--- config.mk ---
export PLATFORM = ihp-sg13g2
export DESIGN_NAME = dsp_out_stage
export DESIGN_NICKNAME = d
export VERILOG_FILES = /design/src/rtl/dsp_pkg.sv /design/src/rtl/sync_fifo.sv /design/src/rtl/dsp_out_stage.sv
export SDC_FILE = /design/constraint.sdc
export NUM_CORES = 1
export LEC_CHECK = 0
export BUFFER_PORTS_ARGS = -buffer_cell sg13g2_buf_2
export CORE_ASPECT_RATIO = 0.8
export CORE_MARGIN = 22
export CORE_UTILIZATION = 54
export CTS_BUF_LIST = sg13g2_buf_8
export CTS_CLUSTER_SIZE = 8
export DETAILED_ROUTE_END_ITERATION = 16
export PLACE_DENSITY_LB_ADDON = 0.12
export SYNTH_ARGS = -nofsm -noshare
export SYNTH_HDL_FRONTEND = slang
export SYNTH_SLANG_ARGS = --single-unit
export TNS_END_PERCENT = 50
--- constraint.sdc ---
create_clock -name clk -period 1.33 [get_ports clk]
set_input_delay 0.266 -clock clk [delete_from_list [all_inputs] [get_ports clk]]
set_output_delay 0.266 -clock clk [all_outputs]
set_load 0.03 [all_outputs]
--- src/rtl/dsp_pkg.sv ---
// Shared constants and fixed-point helpers for the DSP48 output path.
// All helpers work on a 49-bit signed value so rounding of a full 48-bit p cannot overflow.
package dsp_pkg;

    localparam int DSP_P_W = 48;

    // Round half up, then arithmetic shift right.
    function automatic logic signed [DSP_P_W:0] round_shift(
        input logic signed [DSP_P_W-1:0] p,
        input int                        shift
    );
        logic signed [DSP_P_W:0] ext;
        ext = {p[DSP_P_W-1], p};
        if (shift > 0)
            ext = ext + ({{DSP_P_W{1'b0}}, 1'b1} << (shift - 1));
        return ext >>> shift;
    endfunction

    function automatic logic signed [DSP_P_W:0] sat_max(input int out_w);
        logic signed [DSP_P_W:0] one;
        one = {{DSP_P_W{1'b0}}, 1'b1};
        return (one <<< (out_w - 1)) - one;
    endfunction

    // The most negative representable value is the bitwise inverse of the maximum.
    function automatic logic sat_hit(
        input logic signed [DSP_P_W:0] v,
        input int                      out_w
    );
        return (v > sat_max(out_w)) || (v < ~sat_max(out_w));
    endfunction

    function automatic logic signed [DSP_P_W:0] saturate(
        input logic signed [DSP_P_W:0] v,
        input int                      out_w
    );
        if (v > sat_max(out_w))
            return sat_max(out_w);
        else if (v < ~sat_max(out_w))
            return ~sat_max(out_w);
        else
            return v;
    endfunction

endpackage

--- src/rtl/sync_fifo.sv ---
// Single-clock FIFO with an extra pointer bit for full/empty and a combinational head read.
// A write into a full FIFO is accepted only when a read frees a slot on the same edge.
module sync_fifo #(
    parameter int WIDTH = 8,
    parameter int DEPTH = 4
) (
    input  logic             clk,
    input  logic             rst_n,
    input  logic             wr_en,
    input  logic [WIDTH-1:0] wr_data,
    input  logic             rd_en,
    output logic [WIDTH-1:0] rd_data,
    output logic             full,
    output logic             empty,
    output logic             wr_ok
);
    localparam int AW = $clog2(DEPTH);

    logic [WIDTH-1:0] mem [DEPTH];
    logic [AW:0]      wptr;
    logic [AW:0]      rptr;
    logic             do_rd;

    assign empty   = (wptr == rptr);
    assign full    = (wptr[AW] != rptr[AW]) && (wptr[AW-1:0] == rptr[AW-1:0]);
    assign do_rd   = rd_en && !empty;
    assign wr_ok   = wr_en && (!full || do_rd);
    assign rd_data = mem[rptr[AW-1:0]];

    always_ff @(posedge clk or negedge rst_n) begin
        if (!rst_n) begin
            wptr <= '0;
            rptr <= '0;
        end else begin
            if (wr_ok)
                wptr <= wptr + (AW+1)'(1);
            if (do_rd)
                rptr <= rptr + (AW+1)'(1);
        end
    end

    always_ff @(posedge clk) begin
        if (wr_ok)
            mem[wptr[AW-1:0]] <= wr_data;
    end

endmodule

--- src/rtl/dsp_out_stage.sv ---
// Multiplier output stage: qualify p with a delayed in_valid, round, saturate and buffer
// the result behind a valid/ready port; words that find the buffer full are dropped.
module dsp_out_stage
    import dsp_pkg::*;
#(
    parameter int DSP_LAT    = 4,
    parameter int SHIFT      = 17,
    parameter int OUT_W      = 18,
    parameter int FIFO_DEPTH = 4
) (
    input  logic                      clk,
    input  logic                      rst_n,
    input  logic                      in_valid,
    input  logic signed [DSP_P_W-1:0] p,
    input  logic                      out_ready,
    output logic                      out_valid,
    output logic signed [OUT_W-1:0]   out_data,
    output logic                      out_sat,
    output logic                      drop,
    output logic [15:0]               sat_cnt
);
    logic [DSP_LAT-1:0]      vld_sr;
    logic                    r1_valid;
    logic                    r2_valid;
    logic signed [DSP_P_W:0] r1_val;
    logic signed [OUT_W-1:0] r2_data;
    logic                    r2_sat;
    logic [OUT_W:0]          fifo_q;
    logic                    fifo_full;
    logic                    fifo_empty;
    logic                    fifo_wr_ok;

    always_ff @(posedge clk or negedge rst_n) begin
        if (!rst_n) begin
            vld_sr   <= '0;
            r1_valid <= 1'b0;
            r2_valid <= 1'b0;
        end else begin
            vld_sr[0] <= in_valid;
            for (int i = 1; i < DSP_LAT; i++)
                vld_sr[i] <= vld_sr[i-1];
            r1_valid <= vld_sr[DSP_LAT-1];
            r2_valid <= r1_valid;
        end
    end

    // Data registers carry no reset; their valid bits above decide whether they matter.
    always_ff @(posedge clk) begin
        if (vld_sr[DSP_LAT-1])
            r1_val <= round_shift(p, SHIFT);
        if (r1_valid) begin
            r2_data <= OUT_W'(saturate(r1_val, OUT_W));
            r2_sat  <= sat_hit(r1_val, OUT_W);
        end
    end

    sync_fifo #(
        .WIDTH (OUT_W + 1),
        .DEPTH (FIFO_DEPTH)
    ) u_fifo (
        .clk     (clk),
        .rst_n   (rst_n),
        .wr_en   (r2_valid),
        .wr_data ({r2_sat, r2_data}),
        .rd_en   (out_ready),
        .rd_data (fifo_q),
        .full    (fifo_full),
        .empty   (fifo_empty),
        .wr_ok   (fifo_wr_ok)
    );

    always_ff @(posedge clk or negedge rst_n) begin
        if (!rst_n) begin
            drop    <= 1'b0;
            sat_cnt <= '0;
        end else begin
            drop <= r2_valid && fifo_full && !(out_ready && !fifo_empty);
            if (fifo_wr_ok && r2_sat && (sat_cnt != 16'hFFFF))
                sat_cnt <= sat_cnt + 16'd1;
        end
    end

    // Masking with empty keeps out_data at zero whenever no word is presented.
    assign out_valid = !fifo_empty;
    assign out_data  = fifo_empty ? '0 : fifo_q[OUT_W-1:0];
    assign out_sat   = !fifo_empty && fifo_q[OUT_W];

endmodule

Yosys cells after proc, flatten, opt, wreduce, memory -nomap -nowiden
Memories as Yosys holds them, arrays and structs flattened.
Cells that the tools add are included.
- register bits after elaboration: 80
- input port bits: 52
- RAM bits: 76
- memories: 1
- output and inout port bits: 37
- equal/unequal tests: 4
- reduce and logical (&&, ||, !) cells: 13
- magnitude comparators: 2
- $add $sub $neg: 4
- mux-type cells: 4
- memory list (memory ; words ; bits a word ; read ports ; clocked after Yosys merged registers in ; write ports ; line ; text):
    u_fifo.mem ; 4 ; 19 ; 1 ; 0 ; 1 ; sync_fifo.sv:19 ; logic [WIDTH-1:0] mem [DEPTH];
- operator list (cell ; count):
    adder 48 x 18 -> 49 bit (second input constant) ; 1
    2-to-1 mux 18 bit ; 2
    greater-than comparator 32 x 18 -> 1 bit (second input constant) ; 1
    < comparator 32 x 18 -> 1 bit (second input constant) ; 1
    adder 16 x 1 -> 16 bit (second input constant) ; 1
    != test 16 bit (second input constant) ; 1
    logical AND 1 bit ; 8
    adder 3 x 1 -> 3 bit (second input constant) ; 2
    equality test 3 bit ; 1
    zero test 1 bit ; 3
    equality test 2 bit ; 1
    logical OR 1 bit ; 2
    2-to-1 mux 1 bit ; 2
    != test 1 bit ; 1

Longest topological paths before layout
Gate-level depths: netlist of run 1.
- depth after elaboration: 7
- gate-level depth with buffers: 10
- mapped depth without buffers: 5

By module
Synthesis of run 1 repeated with hierarchy kept, for this count alone.
- cells, all modules: 681
- area total of the unflattened synthesis: 13962.8 um2
- by module, submodules not included (module ; times used ; area an instance (um2) ; cells an instance ; sequential area each (um2)):
    dsp_out_stage ; 1 ; 7305.8 ; 465 ; 3625.2
    sync_fifo ; 1 ; 6657.0 ; 216 ; 4017.1

Worst setup path after synthesis of run 1
No wires, ideal clock.
- kind: reg2out
- start: register u_fifo.rptr[0]
- end: output port out_data[0]
- required time: 1.064 ns
- data arrival time: 1.041 ns
- path slack: 0.023 ns
- stages on the path, launching flop included: 5
- cell sequence: dfrbpq_1 -> buf_8 -> buf_1 -> mux4_1 -> and2_1
- word-level cells in the longest chain between the ends: 2
- RTL lines (what ; line ; text):
    start: declaration ; sync_fifo.sv:21 ; logic [AW:0] rptr;
    start signal: assignment ; sync_fifo.sv:38 ; rptr <= rptr + (AW+1)'(1);
    memory read (4 x 19 bit) or equality test 3 bit (tied branches) ; -- ;
    2-to-1 mux 18 bit (*) ; dsp_out_stage.sv:85 ; assign out_data = fifo_empty ? '0 : fifo_q[OUT_W-1:0];
    end: declaration ; dsp_out_stage.sv:17 ; output logic signed [OUT_W-1:0] out_data,
Mark *: on every way between the ends. The rest lies on a longest branch, timed or not.

Worst setup path after layout of run 1
- start: register u_fifo.rptr[1]
- end: output port out_data[15]
Same word-level chain as after synthesis.

==> impl_summary.log, run 1 <==
INFO  metric outcome = complete, but fails checks
INFO  metric failed_checks = fanout limit, setup timing
INFO  metric fin_tns_setup = -1750 ps
INFO  metric numClockSinks = 156
INFO  metric critical-path-max-stage-delay = 200 ps
INFO  metric chipWidth = 220 um
INFO  metric grt_max_degree = 17
INFO  metric worstPathArrival = 1160 ps
INFO  metric setup_repair_after_global_routing_missed_its_margin = true
INFO  metric endpoints_failing_setup = 33
INFO  metric metal3_wirelength = 10600 um
INFO  metric num_rows = 37
INFO  metric die-area = 40800 sq um
INFO  metric dp.final_hpwl = 17700 um
INFO  metric grt_overflow = 0
INFO  metric clock_skew = 5.99 ps
INFO  metric areaGrowthSynthToFinish = 27.1%
INFO  metric start_kind = register
INFO  metric postLayoutCoreUtil = 0.693
INFO  metric globalRouteTotalUtil = 0.0791
INFO  metric critPathSlowestCell = dfrbpq_2
INFO  metric detailed_place.area = 15000 sq um
INFO  metric yosys_register_bits = 156
INFO  metric cts_hold_buffers = 0
INFO  metric drv.max_cap_violation_count = 0
INFO  metric slew_headroom = 0.899
INFO  metric cts_htree_levels = 5
INFO  metric avgViaCountPerCell = 5.60
INFO  metric antennaDiodeCount = 0
INFO  metric floorplan.initialDensity = 0.546
INFO  metric synth_top_area_share = 0.569
INFO  metric worst_setup_path_end_kind = primary output
INFO  metric layout_setup_ws = -95.2 ps
INFO  metric dr_total_vias = 5038
INFO  metric ys_types = 30
INFO  metric detail_route.iter0.violations = 205
INFO  metric placedCellCount = 833
INFO  metric yosys.cell_count.top_type = dfrbpq_1
INFO  metric metal4_length = 425 um
INFO  metric drv_fanout = 1
INFO  metric synth-seq-area-share = 0.569
INFO  metric crit_path_frequent_cell = buf_8
INFO  metric timing.final.max_slew_violations = 0
INFO  metric grt_pass1_wl = 37100 um
INFO  metric dpl_worst_slack = -68.9 ps
INFO  metric antenna_violations_before_repair = 0
INFO  metric power.density = 1140 nW/um^2
INFO  metric max-clock-path-buffers = 3
INFO  metric path_clk_slew = 30 ps
INFO  metric cts-buffers-inserted = 49
INFO  metric mapped_cells = 611
INFO  metric critical_path_class = reg2out
INFO  metric synth_area_per_cell = 22.0 sq um
INFO  metric worst-endpoint-required = 1060 ps
INFO  metric cts_tree = done
INFO  metric first_pass_iters = 4
INFO  metric design.portCount = 89
INFO  metric cp_cell_sequence = xor2_1 > nor2_2 > nand2_2 > buf_2 > buf_8 > and2_2 > buf_8
INFO  metric nets = 950
INFO  metric final.period_utilization = 1.07
INFO  metric synth.cells.most_frequent = dfrbpq_1 (156), mux2_1 (77), nor2_1 (43), a21oi_1 (32)
INFO  metric post_synth_instance_area = 13400 sq um
INFO  metric vertical_die_dimension = 185 um
INFO  metric drt_total_wl = 23600 um
INFO  metric gp_congestion = 0.559
INFO  metric metal2_length = 12600 um
INFO  metric post-route-drc-count = 0
INFO  metric worst_hold_slack = 55.0 ps
INFO  metric max_clock_freq = 0.702 GHz
INFO  metric final_hold_viol_count = 0
INFO  metric worstSkewPairLatency = 300 ps
INFO  metric yosysTopAreaCell = dfrbpq_1
INFO  metric post_layout_nonfiller_instances = 900
INFO  metric first_global_vias = 5562
INFO  metric worstHoldPathType = in2reg
INFO  metric routedWlPerCell = 26.2 um
INFO  metric final_period_minus_worst_setup_slack = 1430 ps
INFO  metric core-area = 24600 sq um
INFO  metric total_power = 19.4 mW
INFO  metric timing.critical_path.fanout_max = 5
INFO  metric synth-warning-count = 1
INFO  metric tapCellCount = 0
INFO  metric yosys_most_used_dff = dfrbpq_1
INFO  metric total_leakage_power = 611 nW
INFO  metric post_route_cells_drive_above_1_share = 0.194
INFO  metric ys_top_cells_by_area = dfrbpq_1 (57%), mux2_1 (10%), mux4_1 (5.4%)
INFO  metric final_instance_area = 17100 sq um
INFO  metric final_antenna_net_count = 0
INFO  metric peak_supply_drop = 11.3 mV
INFO  metric clock-root-buffer = buf_8
INFO  metric port-buffer-count = 72
INFO  metric max_slew.worst_pin.slew = 252 ps
-- state kept, by name, summed over array words and instances (netlist names) --
register	flops
r1_valid	1
r2_sat	1
r2_valid	1
r1_val	32
vld_sr	4
r2_data	18
u_fifo.mem	76
sat_cnt	16
u_fifo.wptr	3
u_fifo.rptr	3
drop	1
-- placed cells by master, fill, tap and decap left out, types with 4 or more instances in the layout --
cell type	count
a21oi_1	32
a22oi_1	18
and2_1	25
and4_1	11
buf_1	44
buf_16	5
buf_2	63
buf_4	5
buf_8	87
dfrbpq_1	152
dfrbpq_2	4
inv_1	35
mux2_1	77
mux4_1	19
nand2_1	29
nand3_1	17
nand4_1	20
nor2_1	42
nor3_1	5
nor4_1	7
tiehi	127
xnor2_1	23
xor2_1	31
-- critical path, delay by kind of cell (launching register included) --
family / cells / cell delay (ps)
buffers and inverters: 3 / 260
and+or+nand+nor: 3 / 230
DFF: 1 / 200
xor gates and xnor gates: 1 / 170
-- what timing repair did --
action | CTS | global route
endpoints found under the setup margin | 70 | 91
resized for setup | 30 | 69
pin swaps | 1 | 3
setup buffers | 6 | 8
-- power breakdown --
part           switching (mW)  internal, mW
Combinational            2.64          4.01
Sequential              0.592          8.06
Clock                    1.43          2.70
-- worst paths after layout --
path / from / end / slack [ps] / depth (start not counted)
min reg2reg: vld_sr[2] / vld_sr[3] / 200 / 0
min: in_valid / vld_sr[0] / 60 / 1
max in group asynchronous: rst_n / u_fifo.rptr[2] / 810 / 2
min in group asynchronous: rst_n / sat_cnt[15] / 210 / 1
max reg2reg: u_fifo.rptr[1] / u_fifo.mem[1][6] / -20 / 7
max: u_fifo.rptr[1] / out_data[15] / -100 / 7
-- routing by layer --
layer,GRT usage,part of all wire,vias up
Metal2,0.192,0.53,2228
Metal4,0.000221,0.018,0
Metal3,0.131,0.45,80
Metal5,0,0,-
Metal1,-,-,2730
-- cell type report --
type | count | area [sq um]
Sequential cell | 156 | 7650
Fill cell | 1081 | 7550
Multi-Input combinational cell | 378 | 5080
Timing Repair Buffer | 155 | 2090
Clock buffer | 49 | 1160
Tie cell | 127 | 922
Inverter | 31 | 169
Clock inverter | 4 | 21.8
-- logic make-up (layout without fill, tap and decap cells) --
| kind of cell | Yosys count | after routing | synth area share |
|---|---|---|---|
| and+or+nand+nor | 174 | 174 | 0.119 |
| DFF | 156 | 156 | 0.569 |
| muxes | 96 | 96 | 0.158 |
| buffers and inverters | 76 | 239 | 0.0571 |
| AOI/OAI and AO/OA | 54 | 54 | 0.0391 |
| xor gates and xnor gates | 54 | 54 | 0.0583 |
| other | 1 | 127 | 0.000540 |
(Power assumes the default switching activity.)
==> run 2: changes to the inputs <==
Settings changed: CELL_PAD_IN_SITES_DETAIL_PLACEMENT set to 1, CELL_PAD_IN_SITES_GLOBAL_PLACEMENT set to 1, HOLD_SLACK_MARGIN set to 0.12.
Clock period 1.33 ns to 1.7 ns, I/O delays scaled along.
==> impl_summary.log, run 2 (same netlist as run 1, synthesis figures left out) <==
INFO  metric avgViaCountPerCell = 5.74 (+2.6%)
INFO  metric vertical_die_dimension = 185 um (unchanged)
INFO  metric first_pass_iters = 4 (unchanged)
INFO  metric worst-endpoint-required = 1360 ps (+300 ps)
INFO  metric critical_path_buf_inv_count = 3 (unchanged)
INFO  metric metal2_length = 13800 um (+9.6%)
INFO  metric clock_power_share = 0.235 (+0.022)
INFO  metric nets = 924 (-2.7%)
INFO  metric largest_register_ffs = 76 (unchanged)
INFO  metric failed_checks = fanout limit
INFO  metric worstHoldPathType = reg2reg
INFO  metric cp_cell_sequence = xor2_1 > nor2_1 > nand2_2 > buf_8 > buf_1 > and2_1 > buf_2
INFO  metric critPathSlowestCell = dfrbpq_2
INFO  metric port-buffer-count = 72 (unchanged)
INFO  metric metal4_length = 240 um (-44%)
INFO  metric antenna_violations_before_repair = 0 (unchanged)
INFO  metric detail_route.iter0.violations = 228 (+11%)
INFO  metric setup_repair_after_global_routing_missed_its_margin = false
INFO  metric slew_headroom = 0.855 (-0.0441)
INFO  metric final.period_utilization = 0.930
INFO  metric critical-path-max-stage-delay = 220 ps (+20 ps)
INFO  metric worst_hold_slack = 199 ps (+144 ps)
INFO  metric die-area = 40800 sq um (unchanged)
INFO  metric endpoints_failing_setup = 0 (-100%)
INFO  metric max_clock_freq = 0.632 GHz
INFO  metric most-common-layout-cells = dfrbpq_1 (153), tiehi (127), buf_2 (81)
INFO  metric clock-root-buffer = buf_8
INFO  metric post-route-drc-count = 0 (unchanged)
INFO  metric worstSkewPairLatency = 310 ps (about the same)
INFO  metric outcome = complete, but fails checks
INFO  metric numClockSinks = 156 (unchanged)
INFO  metric netSwitchingFraction = 0.250 (+0.0101)
INFO  metric comb_power_share = 0.274 (-0.068)
INFO  metric total_power = 13.8 mW (-29%)
INFO  metric groute.layer.metal2.usage = 0.214 (+0.0213)
INFO  metric areaGrowthSynthToFinish = 19.6%
INFO  metric grt_pass1_wl = 39000 um (+5.1%)
INFO  metric routedWlPerCell = 28.5 um (+8.6%)
INFO  metric chipWidth = 220 um (unchanged)
INFO  metric grt_most_used_layer = Metal2
INFO  metric cts_tree = done
INFO  metric grtUsagemetal4 = 0.000221 (unchanged)
INFO  metric path_clk_slew = 30 ps (about the same)
INFO  metric first_global_vias = 5557 (-0.090%)
INFO  metric drt_total_wl = 24900 um (+5.4%)
INFO  metric clock_skew = 9.38 ps (+3.39 ps)
INFO  metric dr_total_vias = 5018 (-0.40%)
INFO  metric gp_congestion = 0.554 (-0.88%)
INFO  metric critical_path_class = reg2out
INFO  metric worstPathArrival = 1240 ps (+80 ps)
INFO  metric globalRouteTotalUtil = 0.0839 (+0.00478)
INFO  metric cts-buffers-inserted = 49 (unchanged)
INFO  metric timing.final.max_slew_violations = 0 (unchanged)
INFO  metric final_antenna_net_count = 0 (unchanged)
INFO  metric seq_power_share = 0.491 (+0.046)
INFO  metric core-area = 24600 sq um (unchanged)
INFO  metric final_hold_viol_count = 0 (unchanged)
INFO  metric post_layout_nonfiller_instances = 874 (-2.9%)
INFO  metric power.density = 861 nW/um^2 (-24%)
INFO  metric metal3_usage = 0.131 (+0.000506)
INFO  metric worst_setup_path_end_kind = primary output
INFO  metric floorplan.initialDensity = 0.546 (unchanged)
INFO  metric total_leakage_power = 556 nW (-9.0%)
INFO  metric drv.max_cap_violation_count = 0 (unchanged)
INFO  metric intPower = 10.4 mW (-30%)
INFO  metric grt_max_degree = 17 (unchanged)
INFO  metric p_sw = 3.46 mW (-26%)
INFO  metric cts_htree_levels = 5 (unchanged)
INFO  metric fin_tns_setup = 0 ps (+1750 ps)
INFO  metric placedCellCount = 816 (-2.0%)
INFO  metric layout_commonest_cell = dfrbpq_1
INFO  metric path_delay_family = buffers and inverters
INFO  metric timing.critical_path.fanout_max = 7 (+2)
INFO  metric final_period_minus_worst_setup_slack = 1580 ps
INFO  metric dp.final_hpwl = 18700 um (+5.6%)
INFO  metric antennaDiodeCount = 0 (unchanged)
INFO  metric design.portCount = 89 (unchanged)
INFO  metric start_kind = register
INFO  metric tapCellCount = 0 (unchanged)
INFO  metric post_route_cells_drive_above_1_share = 0.160 (-0.0343)
INFO  metric num_rows = 37 (unchanged)
INFO  metric max-clock-path-buffers = 3 (unchanged)
INFO  metric metal3_wirelength = 10900 um (+2.5%)
INFO  metric max_slew.worst_pin.slew = 363 ps (+111 ps)
INFO  metric grt_overflow = 0 (unchanged)
INFO  metric peak_supply_drop = 16.2 mV (+43%)
INFO  metric drv_fanout = 1 (unchanged)
[run 2: changes by cell type in the layout (fill, tap and decap cells not counted), moves of 2 or more]
cell	change
buf_16	-5
buf_2	+18
buf_4	-2
nor3_2	-2
buf_8	-37
nor4_1	+2
nor3_1	+2
nor4_2	-2
[run 2: per-layer routing]
layer | vias to the layer above | share of wire
Metal5 | - | 0
Metal3 | 51 | 0.44
Metal1 | 2673 | -
Metal2 | 2294 | 0.55
Metal4 | 0 | 0.0096
[run 2: path summary, 6_finish.rpt]
| check | slack, ps | cells after the start | to | from |
|---|---|---|---|---|
| min reg2reg | 200 | 0 | vld_sr[2] | vld_sr[1] |
| max | 120 | 7 | out_data[5] | u_fifo.wptr[0] |
| max reg2reg | 170 | 6 | u_fifo.mem[0][0] | u_fifo.wptr[1] |
| min in group asynchronous | 280 | 1 | sat_cnt[6] | rst_n |
| max in group asynchronous | 1130 | 2 | sat_cnt[4] | rst_n |
| min | 200 | 0 | vld_sr[2] | vld_sr[1] |
[run 2: area by class of cell]
class	count	area (sq um)
Clock buffer	49	1160
Inverter	31	169
Timing Repair Buffer	129	1130
Fill cell	1462	8560
Multi-Input combinational cell	378	5030
Sequential cell	156	7650
Clock inverter	4	21.8
Tie cell	127	922
[run 2: worst reg2reg max path, stage by stage, from the launching register on]
cell and delay (ps):
dfrbpq_2 220, xor2_1 150, or4_1 160, and2_2 170, nand2_1 320, buf_2 220, mux2_1 160
[run 2: repair_timing]
item	4_1_cts	5_1_grt
pin swaps	0	3
endpoints found under the hold margin	1	0
resized for setup	6	6
setup buffers	2	2
setup endpoints to repair	17	23
hold buffers	1	0
[run 2: metrics by stage]
| step | cell area (sq um) | worst slack (ps) | utilization |
|---|---|---|---|
| after floorplan | 14400 | 319 | - |
| after global placement | 14800 | 139 | 0.601 |
| after detailed placement | 14800 | 94.2 | 0.601 |
| after CTS | 16000 | 15.9 | 0.651 |
| after global routing | 16100 | 24.7 | 0.652 |
| final | 16100 | 119 | 0.652 |
[run 2: power groups by stage]
stage / clock network (mW) / registers [mW] / logic (mW)
6_report: 3.25 / 6.79 / 3.79
5_1_grt: 3.45 / 6.90 / 4.08
4_1_cts: 3.28 / 6.80 / 3.84
3_5_place_dp: 0 / 6.83 / 3.76
3_3_place_gp: 0 / 6.75 / 3.67
2_1_floorplan: 0 / 6.69 / 2.90
==> run 3: changes to the inputs <==
Settings changed: BUFFER_PORTS_ARGS -buffer_cell sg13g2_buf_2 to unset, CORE_UTILIZATION 54 to 57, DONT_BUFFER_PORTS set to 1.
==> impl_summary.log, run 3 (same netlist as run 1, synthesis figures left out) <==
INFO  metric grt_overflow = 0 (unchanged)
INFO  metric post_layout_nonfiller_instances = 797 (-8.8%)
INFO  metric avgViaCountPerCell = 6.06 (+5.5%)
INFO  metric critical_path_class = reg2out
INFO  metric final_period_minus_worst_setup_slack = 1640 ps (+56.2 ps)
INFO  metric floorplan.initialDensity = 0.576 (+0.0309)
INFO  metric first_global_vias = 5346 (-3.8%)
INFO  metric post-route-drc-count = 0 (unchanged)
INFO  metric placedCellCount = 738 (-9.6%)
INFO  metric design.portCount = 89 (unchanged)
INFO  metric rrSetupSlack = 90 ps (-80 ps)
INFO  metric cts_htree_levels = 5 (unchanged)
INFO  metric path_delay_family = simple AND/OR/NAND/NOR gates
INFO  metric crit-reg2reg-capture = u_fifo.mem[0][1]
INFO  metric endpoints_failing_setup = 0 (unchanged)
INFO  metric routedWlPerCell = 29.2 um (+2.7%)
INFO  metric final_antenna_net_count = 0 (unchanged)
INFO  metric core-area = 23300 sq um (-5.4%)
INFO  metric cts-buffers-inserted = 49 (unchanged)
INFO  metric final_hold_viol_count = 0 (unchanged)
INFO  metric port-buffer-count = 0 (-100%)
INFO  metric start_kind = register
INFO  metric globalRouteTotalUtil = 0.0816 (-0.00222)
INFO  metric worst_hold_slack = 140 ps (-59.9 ps)
INFO  metric die-area = 39100 sq um (-4.1%)
INFO  metric worst-r2r-cell-count = 6 (unchanged)
INFO  metric grt_pass1_wl = 36700 um (-5.9%)
INFO  metric detailed_place.area = 14200 sq um (-4.1%)
INFO  metric post_route_cells_drive_above_1_share = 0.0916 (-0.0686)
INFO  metric antenna_violations_before_repair = 0 (unchanged)
INFO  metric cts_tree = done
INFO  metric vertical_die_dimension = 181 um (-2.0%)
INFO  metric crit-reg2reg-launch = u_fifo.wptr[1]
INFO  metric max-clock-path-buffers = 3 (unchanged)
INFO  metric chipWidth = 216 um (-2.1%)
INFO  metric multiInputGateArea = 5030 sq um (unchanged)
INFO  metric drt_total_wl = 23300 um (-6.4%)
INFO  metric areaGrowthSynthToFinish = 15.0%
INFO  metric dr_total_vias = 4827 (-3.8%)
INFO  metric num_rows = 36 (-2.7%)
INFO  metric first_pass_iters = 4 (unchanged)
INFO  metric gp_congestion = 0.551 (-0.52%)
INFO  metric worstHoldPathType = in2async
INFO  metric power.density = 877 nW/um^2 (+1.9%)
INFO  metric final_instance_area = 15500 sq um (-3.8%)
INFO  metric final.period_utilization = 0.963 (+0.0331)
INFO  metric grt_max_degree = 30 (+13)
INFO  metric fillers = 1306 (-11%)
INFO  metric peak_supply_drop = 10.9 mV (-33%)
INFO  metric largest_register_ffs = 76 (unchanged)
INFO  metric outcome = complete, but fails checks
INFO  metric drv_fanout = 1 (unchanged)
INFO  metric max_slew.worst_pin.slew = 349 ps (-13.3 ps)
INFO  metric metal3_wirelength = 10600 um (-2.9%)
INFO  metric metal4_length = 286 um (+19%)
INFO  metric metal2_length = 12400 um (-9.9%)
INFO  metric worst_setup_path_end_kind = primary output
INFO  metric path_clk_slew = 20 ps (about the same)
INFO  metric slew_headroom = 0.861 (+0.00528)
INFO  metric timing.critical_path.fanout_max = 6 (-1)
INFO  metric regArea = 7640 sq um (about the same)
INFO  metric tapCellCount = 0 (unchanged)
INFO  metric critical_path_buf_inv_count = 1 (-2)
INFO  metric detail_route.iter0.violations = 181 (-21%)
INFO  metric fin_tns_setup = 0 ps (unchanged)
INFO  metric clock-root-buffer = buf_8
INFO  metric worstPathArrival = 1300 ps (+60 ps)
INFO  metric drv.max_cap_violation_count = 0 (unchanged)
INFO  metric numClockSinks = 156 (unchanged)
INFO  metric timing.final.max_slew_violations = 0 (unchanged)
INFO  metric critPathSlowestCell = dfrbpq_1
INFO  metric worst-endpoint-required = 1360 ps (about the same)
INFO  metric cp_cell_sequence = xor2_1 > nor2_1 > nand2_2 > buf_1 > and2_1
INFO  metric most-common-layout-cells = dfrbpq_1 (155), tiehi (127), mux2_1 (77)
INFO  metric total_leakage_power = 523 nW (-6.1%)
INFO  metric worstSkewPairLatency = 300 ps (about the same)
INFO  metric max_clock_freq = 0.611 GHz (-3.4%)
INFO  metric layout_commonest_cell = dfrbpq_1
INFO  metric nets = 847 (-8.3%)
INFO  metric dp.final_hpwl = 17500 um (-6.3%)
INFO  metric clock_skew = 4.97 ps (-4.41 ps)
INFO  metric critical-path-max-stage-delay = 240 ps (+20 ps)
INFO  metric antennaDiodeCount = 0 (unchanged)
INFO  metric failed_checks = fanout limit
## run 3: cell count changes in the layout (fill, tap and decap cells not counted), sizes merged
cell         previous run  this run
dlygate4sd3             1         3
buf                   177        98
## run 3: worst reg2reg max path: cells and delay by family, from the launching register on
kind                      cells  stage delay [ps]
DFF                           1              240
muxes                         1              140
buffers and inverters         1              200
and+or+nand+nor               3              720
xor gates and xnor gates      1              180
## run 3: metrics by stage
step,utilization,total power [mW],setup WS (ps)
after global routing,0.663,14.1,-60.6
after floorplan,-,9.59,319
final,0.663,13.6,62.4
after CTS,0.660,13.6,8.32
after detailed placement,0.609,10.4,128
after global placement,0.609,10.2,175
## run 3: final cells by class
cell class	count	share of cell area
flip-flops and latches	156	0.494
clock inverters	4	0.00141
inverters	31	0.0109
repair buffers	52	0.0339
clock buffers	49	0.0747
multi-input cells	378	0.325
tie cells	127	0.0596
## run 3: power breakdown
group          internal, mW  switching, mW
Clock                  2.11           1.10
Combinational          1.81           1.65
Sequential             6.30          0.595
Total                  10.2           3.34
## run 3: how the worst max path moves through the flow
| stage | start | end | slack, ps | cells after the start |
|---|---|---|---|---|
| 3_3_place_gp | u_fifo.rptr[0] | u_fifo.mem[1][12] | 180 | 6 |
| 3_5_place_dp | u_fifo.wptr[1] | u_fifo.mem[3][7] | 130 | 6 |
| 5_1_grt | u_fifo.wptr[1] | out_data[3] | -60 | 5 |
| 4_1_cts | u_fifo.rptr[1] | out_data[14] | 8 | 5 |
| 6_report | u_fifo.wptr[1] | out_data[3] | 60 | 5 |
| 2_1_floorplan | u_fifo.rptr[0] | out_data[0] | 320 | 4 |
## run 3: layer usage
metal | global-route usage | vias to the layer above | share of wire
Metal3 | 0.137 | 58 | 0.45
Metal1 | - | 2518 | -
Metal5 | 0 | - | 0.0016
Metal4 | 0.000337 | 2 | 0.012
Metal2 | 0.195 | 2249 | 0.53
## run 3: what timing repair did
action	in CTS	in global routing
resized for setup	4	8
setup endpoints to repair	17	48
setup buffers	0	3
hold buffers	1	2
endpoints found under the hold margin	1	2
pin swaps	0	0
